===== src/rtl/system_moore_pkg.sv =====
// Shared definitions for the multi-channel Moore request/confirm system.
// State codes, state width and timeout counter width.
package system_moore_pkg;

  localparam int STATE_W = 3;
  localparam int CNT_W   = 8;

  typedef enum logic [STATE_W-1:0] {
    IDLE    = 3'd0,
    CAPTURE = 3'd1,
    WAIT    = 3'd2,
    WRITE   = 3'd3,
    ERR     = 3'd4
  } state_e;

endpackage


===== src/rtl/channel_reg.sv =====
// One output channel: WIDTH-bit register with load enable.
// Asynchronous active-low reset clears it to zero.
module channel_reg #(
  parameter int WIDTH = 4
) (
  input  logic             clk,
  input  logic             rst_n,
  input  logic             i_en,
  input  logic [WIDTH-1:0] i_d,
  output logic [WIDTH-1:0] o_q
);

  logic [WIDTH-1:0] r_q;

  always_ff @(posedge clk or negedge rst_n) begin
    if (!rst_n)    r_q <= '0;
    else if (i_en) r_q <= i_d;
  end

  assign o_q = r_q;

endmodule


===== src/rtl/system_moore_multi.sv =====
// Moore request/confirm FSM committing a held word into round-robin
// channels, with confirm timeout, cancel and debug outputs.
module system_moore_multi #(
  parameter int WIDTH    = 4,
  parameter int CHANNELS = 4,
  parameter int TIMEOUT  = 15,
  localparam int PTR_W   = $clog2(CHANNELS)
) (
  input  logic                      clk,
  input  logic                      rst,
  input  logic                      request,
  input  logic                      confirm,
  input  logic                      cancel,
  input  logic [WIDTH-1:0]          din,
  output logic [CHANNELS*WIDTH-1:0] dout,
  output logic [CHANNELS-1:0]       wr_en,
  output logic [PTR_W-1:0]          ptr,
  output logic [2:0]                state,
  output logic                      busy,
  output logic                      err
);

  import system_moore_pkg::*;

  state_e           r_state;
  state_e           w_next;
  logic [WIDTH-1:0] r_hold;
  logic [CNT_W-1:0] r_cnt;
  logic [CNT_W-1:0] w_cnt_nx;
  logic [PTR_W-1:0] r_ptr;
  logic [PTR_W-1:0] w_ptr_nx;
  logic             w_load;
  logic             w_commit;

  localparam logic [CNT_W-1:0] CNT_LAST = CNT_W'(TIMEOUT - 1);
  localparam logic [PTR_W-1:0] PTR_LAST = PTR_W'(CHANNELS - 1);

  always_comb begin
    w_next   = r_state;
    w_cnt_nx = r_cnt;
    unique case (r_state)
      IDLE:    if (request) w_next = CAPTURE;
      CAPTURE: begin
        w_cnt_nx = '0;
        w_next   = WAIT;
      end
      WAIT: begin
        if (cancel)                w_next = IDLE;
        else if (confirm)          w_next = WRITE;
        else if (r_cnt == CNT_LAST) w_next = ERR;
        else                       w_cnt_nx = r_cnt + 1'b1;
      end
      WRITE:   w_next = IDLE;
      ERR:     if (!request) w_next = IDLE;
      // codes 5..7 fall back to IDLE
      default: w_next = IDLE;
    endcase
  end

  assign w_load   = (r_state == IDLE) && request;
  assign w_commit = (r_state == WRITE);
  assign w_ptr_nx = (r_ptr == PTR_LAST) ? '0 : r_ptr + 1'b1;

  always_ff @(posedge clk or negedge rst) begin
    if (!rst) begin
      r_state <= IDLE;
      r_hold  <= '0;
      r_cnt   <= '0;
      r_ptr   <= '0;
    end else begin
      r_state <= w_next;
      r_cnt   <= w_cnt_nx;
      if (w_load)   r_hold <= din;
      if (w_commit) r_ptr  <= w_ptr_nx;
    end
  end

  assign wr_en = w_commit ? (CHANNELS'(1) << r_ptr) : '0;
  assign ptr   = r_ptr;
  assign state = r_state;
  assign busy  = (r_state != IDLE);
  assign err   = (r_state == ERR);

  for (genvar k = 0; k < CHANNELS; k++) begin : g_ch
    channel_reg #(.WIDTH(WIDTH)) u_ch (
      .clk   (clk),
      .rst_n (rst),
      .i_en  (wr_en[k]),
      .i_d   (r_hold),
      .o_q   (dout[k*WIDTH +: WIDTH])
    );
  end

endmodule


===== config.mk =====
export PLATFORM = ihp-sg13g2
export DESIGN_NAME = system_moore_multi
export DESIGN_NICKNAME = d
export VERILOG_FILES = /design/src/rtl/system_moore_pkg.sv /design/src/rtl/channel_reg.sv /design/src/rtl/system_moore_multi.sv
export SDC_FILE = /design/constraint.sdc
export NUM_CORES = 1
export LEC_CHECK = 0
export ABC_AREA = 1
export ABC_CLOCK_PERIOD_IN_PS = 1000
export BUFFER_PORTS_ARGS = -buffer_cell sg13g2_buf_2
export CORE_UTILIZATION = 48
export DETAILED_ROUTE_END_ITERATION = 16
export GPL_TIMING_DRIVEN = 0
export PLACE_DENSITY_LB_ADDON = 0.25
export SETUP_SLACK_MARGIN = 0.2
export SLEW_MARGIN = 20
export SYNTH_ARGS = -nofsm -noshare
export SYNTH_HDL_FRONTEND = slang
export SYNTH_SLANG_ARGS = --single-unit

===== constraint.sdc =====
create_clock -name clk -period 1 [get_ports clk]
set_clock_uncertainty 0.15 [all_clocks]
set_input_delay 0.05 -clock clk [delete_from_list [all_inputs] [get_ports clk]]
set_output_delay 0.05 -clock clk [all_outputs]
set_load 0.01 [all_outputs]

==> flow_summary.ini, run 1 <==
[global_routing]
grt_max_degree = 9
grt_pass1_vias = 1490
grt_pass1_wl_um = 9840
antenna_found_initial = 0
grt-ovfl-total = 0
grtUsageTotal_pct = 7.44

[yosys]
synthCells = 167
yosysTopAreaCellShare_pct = 59.1
synth_area_leaders = dfrbpq_1 59%, nand2_1 6.6%, o21ai_1 6.6%, nor2_1 5.0%, inv_1 4.6%
ys_types = 19
synth_nets = 176
ys_seq_area_share_pct = 59.1
yosys_register_bits = 33
ys_warn_count = 1
yosys.area.top_type = dfrbpq_1
syn-mean-instance-area_um2 = 16.4
synth_area_um2 = 2740

[die]
dieArea_um2 = 12200
taps = 0
num_io_pins = 36
die_w_um = 111
dieHeight_um = 111
rows = 19
start_util_pct = 50.9
core_area_um2 = 5380

[power_and_ir_drop]
leakagePower_nw = 111
swShare_pct = 29.9
p_seq_share_pct = 52.5
powerDensity_nw_per_um2 = 1130
p_clk_share_pct = 14.6
p_int_mw = 3.51
switchingPower_mw = 1.50
finalPower_mw = 5.01
peakVddDrop_mv = 4.64
combinationalPowerShare_pct = 32.8

[sta]
max_freq_mhz = 682
slew_headroom_pct = 89.6
drv_fanout = 0
setup-violations-final = 38
finalHoldViolations = 0
setup_slack_ns = -0.465
finalCriticalPeriod_ns = 1.47
worst_pin_slew_ns = 0.261
rsz0062_at_grt = yes
fin_crit_sh_pct = 147
finalMaxSlewViolations = 0

[finish]
fin_nets = 294
fin_util_pct = 82.2
drive_gt1_share_pct = 40.0
fill_cells = 164
layout_commonest_cell = buf_1
antennaDiodeCount = 0
layout_common_cells = 45 x buf_1, 35 x buf_2, 28 x dfrbpq_1
area.growth.synth_to_final_pct = 61.6

[critical_path]
critPathCapture = g_ch[2].u_ch.o_q[2]$_DFFE_PN0P_
worst-path-max-fanout = 3
crit_top_cell = buf_1
r2r-end = g_ch[2].u_ch.o_q[2]$_DFFE_PN0P_
required_ns = 0.94
crit_type = register to register
path_cells = inv_4 > nand3_1 > buf_4 > nor2_2 > nand2_2 > buf_1 > buf_1 > buf_1 > buf_1 > buf_1 > o21ai_1
critical-path-slowest-cell = dfrbpq_2
timing.rr.start = state[2]$_DFFE_PN0P_
critPathMaxStageDelay_ns = 0.21
crit_path_end_kind = register
critical_path_depth = 11
crit_family = buffers and inverters
path_buf_inv = 7
startpoint = state[2]$_DFFE_PN0P_
rrSetupSlack_ns = -0.47
cp-start-kind = register
critical_path_arrival_ns = 1.40
reg2reg_depth = 11

[drt]
dr.first_iter.drc_count = 113
wl_um = 8430
num_vias = 1735
top_layer = Metal5
route.detailed.drc = 0
routedWlPerCell_um = 29.1
wl_metal4_um = 633
vias_per_cell = 5.98
drtPass1Iterations = 4
metal3WireLength_um = 3110
routedLengthmetal2_um = 4680
drt.antenna.violating_nets = 0

[worst_hold_path]
hold_class = primary input to asynchronous set/reset pin

[place]
finalWeightedCongestion = 0.469
dp_hpwl_um = 3850
io_buffers = 35

[run_status]
status = complete, but fails checks
violations = negative setup slack

[clocking]
root_buffer = buf_4
clockBufferDepth = 2
clock-sinks = 33
clk_latency_ns = 0.22
clk_pin_slew_ns = 0.05
cts_tree = built
cts_buffers = 9
htree_num_levels = 3

[job]
max_cap_viol_count = 0
## registers in the layout, indices dropped and copies added (netlist names)
signal and count:
state 3, g_ch.u_ch.o_q 16, r_cnt 8, r_hold 4, ptr 2
## worst min path at each step
stage	slack, ns	start	end
3_3_place_gp	0.08	din[2]	r_hold[2]$_DFFE_PN0P_
2_1_floorplan	-0.003	rst	g_ch[0].u_ch.o_q[0]$_DFFE_PN0P_
3_5_place_dp	0.08	din[0]	r_hold[0]$_DFFE_PN0P_
5_1_grt	0.008	rst	r_cnt[0]$_DFFE_PN0P_
6_report	0.01	rst	r_cnt[0]$_DFFE_PN0P_
4_1_cts	0.0002	rst	state[0]$_DFFE_PN0P_
## area by class of cell
class,instances,area [µm²],share of cell area [%]
clock inverter,7,38.1,0.862
inverter,25,176,3.98
sequential,33,1630,36.8
multi-input combinational,104,1030,23.3
timing repair buffer,107,1320,29.8
buffer,5,102,2.30
clock buffer,9,131,2.95
## per-stage QoR
stage | std cells | hold slack [ns] | instance area (µm²) | TNS (ns) | setup WS, ns
after global placement | 202 | 0.0761 | 3080 | -3.20 | -0.192
after global routing | 290 | 0.00788 | 4420 | -12.00 | -0.509
final | 290 | 0.0114 | 4420 | -9.50 | -0.465
after CTS | 272 | 0.000168 | 4040 | -4.39 | -0.221
after detailed placement | 213 | 0.0785 | 3160 | -6.07 | -0.401
after floorplan | 167 | -0.00299 | 2760 | -0.406 | -0.0777
## worst reg2reg max path, stage delays in order, from the launching register on
cell and delay [ns]:
dfrbpq_2 0.21, inv_4 0.04, nand3_1 0.11, buf_4 0.12
nor2_2 0.10, nand2_2 0.09, buf_1 0.10, buf_1 0.08
buf_1 0.07, buf_1 0.07, buf_1 0.07, o21ai_1 0.13
## cells in the mapped netlist
| library cell | n |
|---|---|
| dfrbpq_1 | 33 |
| nand3b_1 | 2 |
| nor3_2 | 2 |
| buf_1 | 4 |
| nand2b_2 | 1 |
| nand4_1 | 3 |
| a21oi_1 | 13 |
| nand2_1 | 25 |
| nand2b_1 | 1 |
| xnor2_1 | 2 |
| inv_1 | 23 |
| nor2_1 | 19 |
| nand3_1 | 9 |
| nand2_2 | 4 |
| buf_8 | 1 |
| xor2_1 | 1 |
| inv_4 | 2 |
| o21ai_1 | 20 |
| nor3_1 | 2 |
## cell families after synthesis
logic type,synth area share [%]
and+or+nand+nor,21.1
DFF,59.1
buffers and inverters,7.29
AOI/OAI and AO/OA,10.9
xor gates and xnor gates,1.59
## layer usage
layer   vias to the layer above  GRT usage, %
Metal1                      810             -
Metal2                      831          22.0
Metal4                        2             0
Metal3                       92          9.43
Metal5                        -             0
## power by group through the flow
stage,registers [mW],clock network (mW),logic (mW)
floorplan,2.61,0,0.475
global placement,2.56,0,0.943
detailed placement,2.58,0,0.986
CTS,2.56,0.695,1.26
global route,2.65,0.796,1.76
finish,2.63,0.734,1.64
## repair_timing
action	CTS	global route
resized for setup	50	40
gates cloned	0	0
pin swaps	12	12
setup buffers	36	17
endpoints found under the hold margin	7	1
setup endpoints to repair	40	42
hold buffers	7	1
Note: power is estimated with default switching activity, not from simulation.
==> inputs of run 2 (changes only) <==
Settings changed: MAX_ROUTING_LAYER set to Metal4, SLEW_MARGIN 20 to not set.
==> run 2 against run 1 <==
The run still ends with negative setup slack unresolved. Via count rose by 1.2%. Worst setup slack improved by 0.0063 ns. Final cell count did not move. Utilization did not move. Critical path type unchanged. Critical path depth did not move. Non-clock buffer count did not move. First-iteration DRC count rose by 8.8%. Flip-flop and latch count did not move. Combinational power barely moved.
==> flow_summary.ini, run 2 (same netlist as run 1, synthesis figures left out) <==
[run_status]
status = complete, but fails checks
violations = negative setup slack

[global_routing]
antenna_found_initial = 0
grt-ovfl-total = 0
grt_pass1_wl_um = 9860
grt_pass1_vias = 1500
grt_max_degree = 9
grtUsageTotal_pct = 10.4

[drt]
drtPass1Iterations = 4
routedWlPerCell_um = 29.0
drt.antenna.violating_nets = 0
vias_per_cell = 6.05
route.detailed.drc = 0
dr.first_iter.drc_count = 123
wl_um = 8400
num_vias = 1755

[finish]
stdcell_area_um2 = 4420
fin_util_pct = 82.2
layout_common_cells = 45 x buf_1, 35 x buf_2, 28 x dfrbpq_1
area.growth.synth_to_final_pct = 61.6
largest_reg_flops = 16
antennaDiodeCount = 0
layout_commonest_cell = buf_1
drive_gt1_share_pct = 40.0
fin_nets = 294

[clocking]
htree_num_levels = 3
clk_latency_ns = 0.22
clock-sinks = 33
cts_tree = built
clockBufferDepth = 2
root_buffer = buf_4
clk_pin_slew_ns = 0.05
cts_buffers = 9

[sta]
max_freq_mhz = 685
final.setup.tns_ns = -9.43
rsz0062_at_grt = yes
finalCriticalPeriod_ns = 1.46
slew_headroom_pct = 89.8
setup-violations-final = 37
fin_crit_sh_pct = 146
drv_fanout = 0
worst_pin_slew_ns = 0.255
finalHoldViolations = 0
setup_slack_ns = -0.459
finalMaxSlewViolations = 0

[die]
start_util_pct = 50.9
num_io_pins = 36
die_w_um = 111
taps = 0
dieArea_um2 = 12200
core_area_um2 = 5380
rows = 19
dieHeight_um = 111

[critical_path]
worst-path-max-fanout = 3
required_ns = 0.93
cp-start-kind = register
crit_type = register to register
crit_path_end_kind = register
critical_path_arrival_ns = 1.39

[power_and_ir_drop]
switchingPower_mw = 1.49
p_int_mw = 3.51
p_seq_share_pct = 52.6
powerDensity_nw_per_um2 = 1130
swShare_pct = 29.7
leakagePower_nw = 111
combinationalPowerShare_pct = 32.8
p_clk_share_pct = 14.6
peakVddDrop_mv = 4.64

[job]
max_cap_viol_count = 0

[worst_hold_path]
hold_class = primary input to asynchronous set/reset pin

[place]
io_buffers = 35
place_area_um2 = 3160
dp_hpwl_um = 3850
finalWeightedCongestion = 0.578
place_ws_ns = -0.401
==> run 2: cell counts in the layout (fill, tap and decap cells not counted) <==
Identical to the previous run, type by type.
==> run 2: layout make-up <==
class	instances	area (µm²)
Fill cell	164	956
Buffer	5	102
Clock buffer	9	131
Multi-Input combinational cell	104	1030
Inverter	25	176
Sequential cell	33	1630
Timing Repair Buffer	107	1320
Clock inverter	7	38.1
==> run 2: path summary, 6_finish.rpt <==
path	startpoint	endpoint	slack [ns]	depth (start not counted)
min reg2reg	g_ch[2].u_ch.o_q[1]$_DFFE_PN0P_	g_ch[2].u_ch.o_q[1]$_DFFE_PN0P_	0.16	2
max reg2reg	state[2]$_DFFE_PN0P_	g_ch[2].u_ch.o_q[2]$_DFFE_PN0P_	-0.46	11
min in group clk	g_ch[2].u_ch.o_q[1]$_DFFE_PN0P_	g_ch[2].u_ch.o_q[1]$_DFFE_PN0P_	0.16	2
max in group asynchronous	rst	state[0]$_DFFE_PN0P_	0.29	3
max	state[2]$_DFFE_PN0P_	g_ch[2].u_ch.o_q[2]$_DFFE_PN0P_	-0.46	11
min	rst	r_cnt[0]$_DFFE_PN0P_	0.01	2
==> run 2: per-stage QoR <==
stage                     power, mW  hold slack, ns  std cells
after detailed placement       3.57          0.0785        213
final                          5.00          0.0119        290
after global routing           5.21         0.00788        290
after global placement         3.50          0.0761        202
after floorplan                3.09        -0.00299        167
after CTS                      4.52        0.000168        272
==> run 2: worst max-delay path, stage by stage (launching register included) <==
cell and delay, ns:
dfrbpq_2 0.21, inv_4 0.04, nand3_1 0.11, buf_4 0.12
nor2_2 0.10, nand2_2 0.09, buf_1 0.10, buf_1 0.08
buf_1 0.06, buf_1 0.07, buf_1 0.07, o21ai_1 0.13
==> run 2: timing repair <==
item	CTS	global route
pin swaps	12	12
hold buffers	7	1
resized for setup	50	40
endpoints found under the hold margin	7	1
setup endpoints to repair	40	42
setup buffers	36	17
==> run 2: metal layers <==
| layer | wire length, µm | track usage, % | up-vias | part of all wire [%] |
|---|---|---|---|---|
| Metal1 | - | - | 809 | - |
| Metal2 | 4560 | 22.0 | 847 | 54 |
| Metal3 | 3100 | 9.43 | 99 | 37 |
| Metal4 | 749 | 0 | 0 | 8.9 |
| Metal5 | 0 | - | - | 0 |
==> run 2: power by group through the flow <==
| stage | combinational, mW | sequential, mW | clock, mW |
|---|---|---|---|
| after floorplan | 0.475 | 2.61 | 0 |
| after global placement | 0.943 | 2.56 | 0 |
| after detailed placement | 0.986 | 2.58 | 0 |
| after CTS | 1.26 | 2.56 | 0.695 |
| after global routing | 1.76 | 2.65 | 0.796 |
| final | 1.64 | 2.63 | 0.731 |
==> inputs of run 3 (changes only) <==
Settings changed: ABC_AREA 1 to not set.
==> run 3 against run 2 <==
The flow still finishes with violations (negative setup slack). Worst setup slack better by 0.22 ns. Critical path depth is 4 lower. Total power is 2.5% lower. Global-route usage is 1.0 points lower. Cell area is 8.6% lower. Register-to-register slack better by 0.22 ns. Combinational power is 9% lower. Largest power group unchanged.
==> flow_summary.ini, run 3 <==
[clocking]
root_buffer = buf_4
cts_tree = built
htree_num_levels = 3
clockBufferDepth = 2
clock-sinks = 33
cts_buffers = 9
clk_pin_slew_ns = 0.04
clk_latency_ns = 0.22

[yosys]
ys_types = 28
ys_seq_area_share_pct = 58.1
synth_comb_area_leader = simple AND/OR/NAND/NOR gates
muxShareOfSynthArea_pct = 14.9
syn-mean-instance-area_um2 = 21.2
synth_ff_type = dfrbpq_1
synthXorXnorAreaFrac_pct = 2.09
synth_area_um2 = 2780
synth_simple_gate_area_share_pct = 17.9
synth_nets = 140
yosysTopAreaCellShare_pct = 58.1
yosys.area.top_type = dfrbpq_1
ys_warn_count = 1
ys_top_cells_by_count = 33 x dfrbpq_1, 14 x mux2_1, 8 x mux2_2, 8 x nor2_1
synth_area_leaders = dfrbpq_1 58%, mux2_1 9.1%, mux2_2 5.7%, nor2_1 2.1%, nor3_2 1.8%
yosys_register_bits = 33
yosys.cell_count.top_type = dfrbpq_1
synth_compound_area_share_pct = 3.85
synthCells = 131

[die]
taps = 0
die_w_um = 111
start_util_pct = 51.1
rows = 19
dieHeight_um = 111
core_area_um2 = 5450
dieArea_um2 = 12300
num_io_pins = 36

[critical_path]
crit_path_end_kind = register
worst-path-max-fanout = 3
critical-path-slowest-cell = dfrbpq_2
critPathMaxStageDelay_ns = 0.19
crit_type = register to register
cp-start-kind = register
critical_path_arrival_ns = 1.19
required_ns = 0.95
path_cells = nor2b_2 > nand3_1 > buf_1 > nor2_2 > buf_2 > buf_8 > mux2_2

[global_routing]
grt_max_degree = 9
antenna_found_initial = 0
grtUsageTotal_pct = 9.36
grt_pass1_vias = 1371
grt-ovfl-total = 0
grt_pass1_wl_um = 9010

[drt]
route.detailed.drc = 0
routedWlPerCell_um = 25.9
num_vias = 1366
wl_um = 6150
vias_per_cell = 5.76
drt.antenna.violating_nets = 0
drtPass1Iterations = 4
dr.first_iter.drc_count = 66

[place]
io_buffers = 35
place_area_um2 = 3180
finalWeightedCongestion = 0.608
place_ws_ns = -0.340
dp_hpwl_um = 3750
dp.cells = 172

[sta]
slew_headroom_pct = 90.0
worst_pin_slew_ns = 0.252
rsz0062_at_grt = yes
max_freq_mhz = 809
hold_ws_ns = 0.0332
finalCriticalPeriod_ns = 1.24
fin_crit_sh_pct = 124
setup-violations-final = 37
final.setup.tns_ns = -6.44
finalMaxSlewViolations = 0
drv_fanout = 0
setup_slack_ns = -0.236
finalHoldViolations = 0

[job]
max_cap_viol_count = 0

[finish]
layout_common_cells = 49 x buf_2, 31 x buf_1, 22 x dfrbpq_1
fill_cells = 223
drive_gt1_share_pct = 43.9
antennaDiodeCount = 0
stdcell_area_um2 = 4040
fin_nets = 241
multi_input_area_um2 = 1140
layout_commonest_cell = buf_2
regArea_um2 = 1640
largest_reg_flops = 16
final_cells = 237
fin_util_pct = 74.2
area.growth.synth_to_final_pct = 45.3

[power_and_ir_drop]
leakagePower_nw = 125
finalPower_mw = 4.88
peakVddDrop_mv = 10.3
powerDensity_nw_per_um2 = 1210

[run_status]
status = complete, but fails checks
violations = negative setup slack

[worst_hold_path]
hold_class = primary input to register
==> run 3: cell count changes after synthesis, sizes merged, moves of 7 or more <==
| cell | previous run | this run |
|---|---|---|
| mux2 | 0 | 22 |
| nand2 | 29 | 6 |
| o21ai | 20 | 4 |
| nor2 | 19 | 10 |
| a21oi | 13 | 5 |
| nand3 | 9 | 2 |
| inv | 25 | 4 |
==> run 3: what timing repair did <==
item / 4_1_cts / 5_1_grt
pin swaps: 20 / 11
gates resized for setup: 28 / 15
endpoints found under the hold margin: 8 / 0
hold buffers: 7 / 0
endpoints found under the setup margin: 56 / 43
setup buffers: 35 / 7
==> run 3: worst paths after layout <==
kind	startpoint	to	slack, ns	cells after the start
hold / removal	confirm	state[2]$_DFFE_PN0P_	0.03	5
min in group asynchronous	rst	r_cnt[5]$_DFFE_PN0P_	0.04	2
max in group asynchronous	rst	g_ch[1].u_ch.o_q[0]$_DFFE_PN0P_	0.28	4
setup reg to reg	state[1]$_DFFE_PN0P_	g_ch[1].u_ch.o_q[3]$_DFFE_PN0P_	-0.24	7
setup / recovery	state[1]$_DFFE_PN0P_	g_ch[1].u_ch.o_q[3]$_DFFE_PN0P_	-0.24	7
hold reg to reg	r_cnt[5]$_DFFE_PN0P_	r_cnt[5]$_DFFE_PN0P_	0.16	1
==> run 3: area by class of cell <==
type,instances,share of cell area [%]
flip-flops and latches,33,40.5
multi-input cells,87,28.2
clock inverters,7,0.943
plain buffers,7,2.47
inverters,4,0.539
clock buffers,9,3.23
repair buffers,90,24.2
==> run 3: cells by family after synthesis <==
logic type | Yosys count
simple gates | 50
flops | 33
mux | 22
compound gates | 11
buf+inv | 11
xor+xnor | 4
==> run 3: per-layer routing <==
layer | wire length [µm] | vias to the layer above | GRT usage, %
Metal2 | 3370 | 629 | 17.7
Metal4 | 195 | 0 | 0
Metal3 | 2590 | 43 | 10.1
Metal1 | - | 694 | -
Metal5 | 0 | - | -
==> run 3: power breakdown <==
part / switching [mW] / total [mW] / internal [mW]
logic: 0.604 / 1.49 / 0.884
registers: 0.242 / 2.70 / 2.46
clock network: 0.337 / 0.687 / 0.351
==> run 3: worst max-delay path, delay by kind of cell (launching register included) <==
kind          cells  cell delay [ns]
mux               1             0.17
simple gates      3             0.34
buf+inv           3             0.27
flops             1             0.19
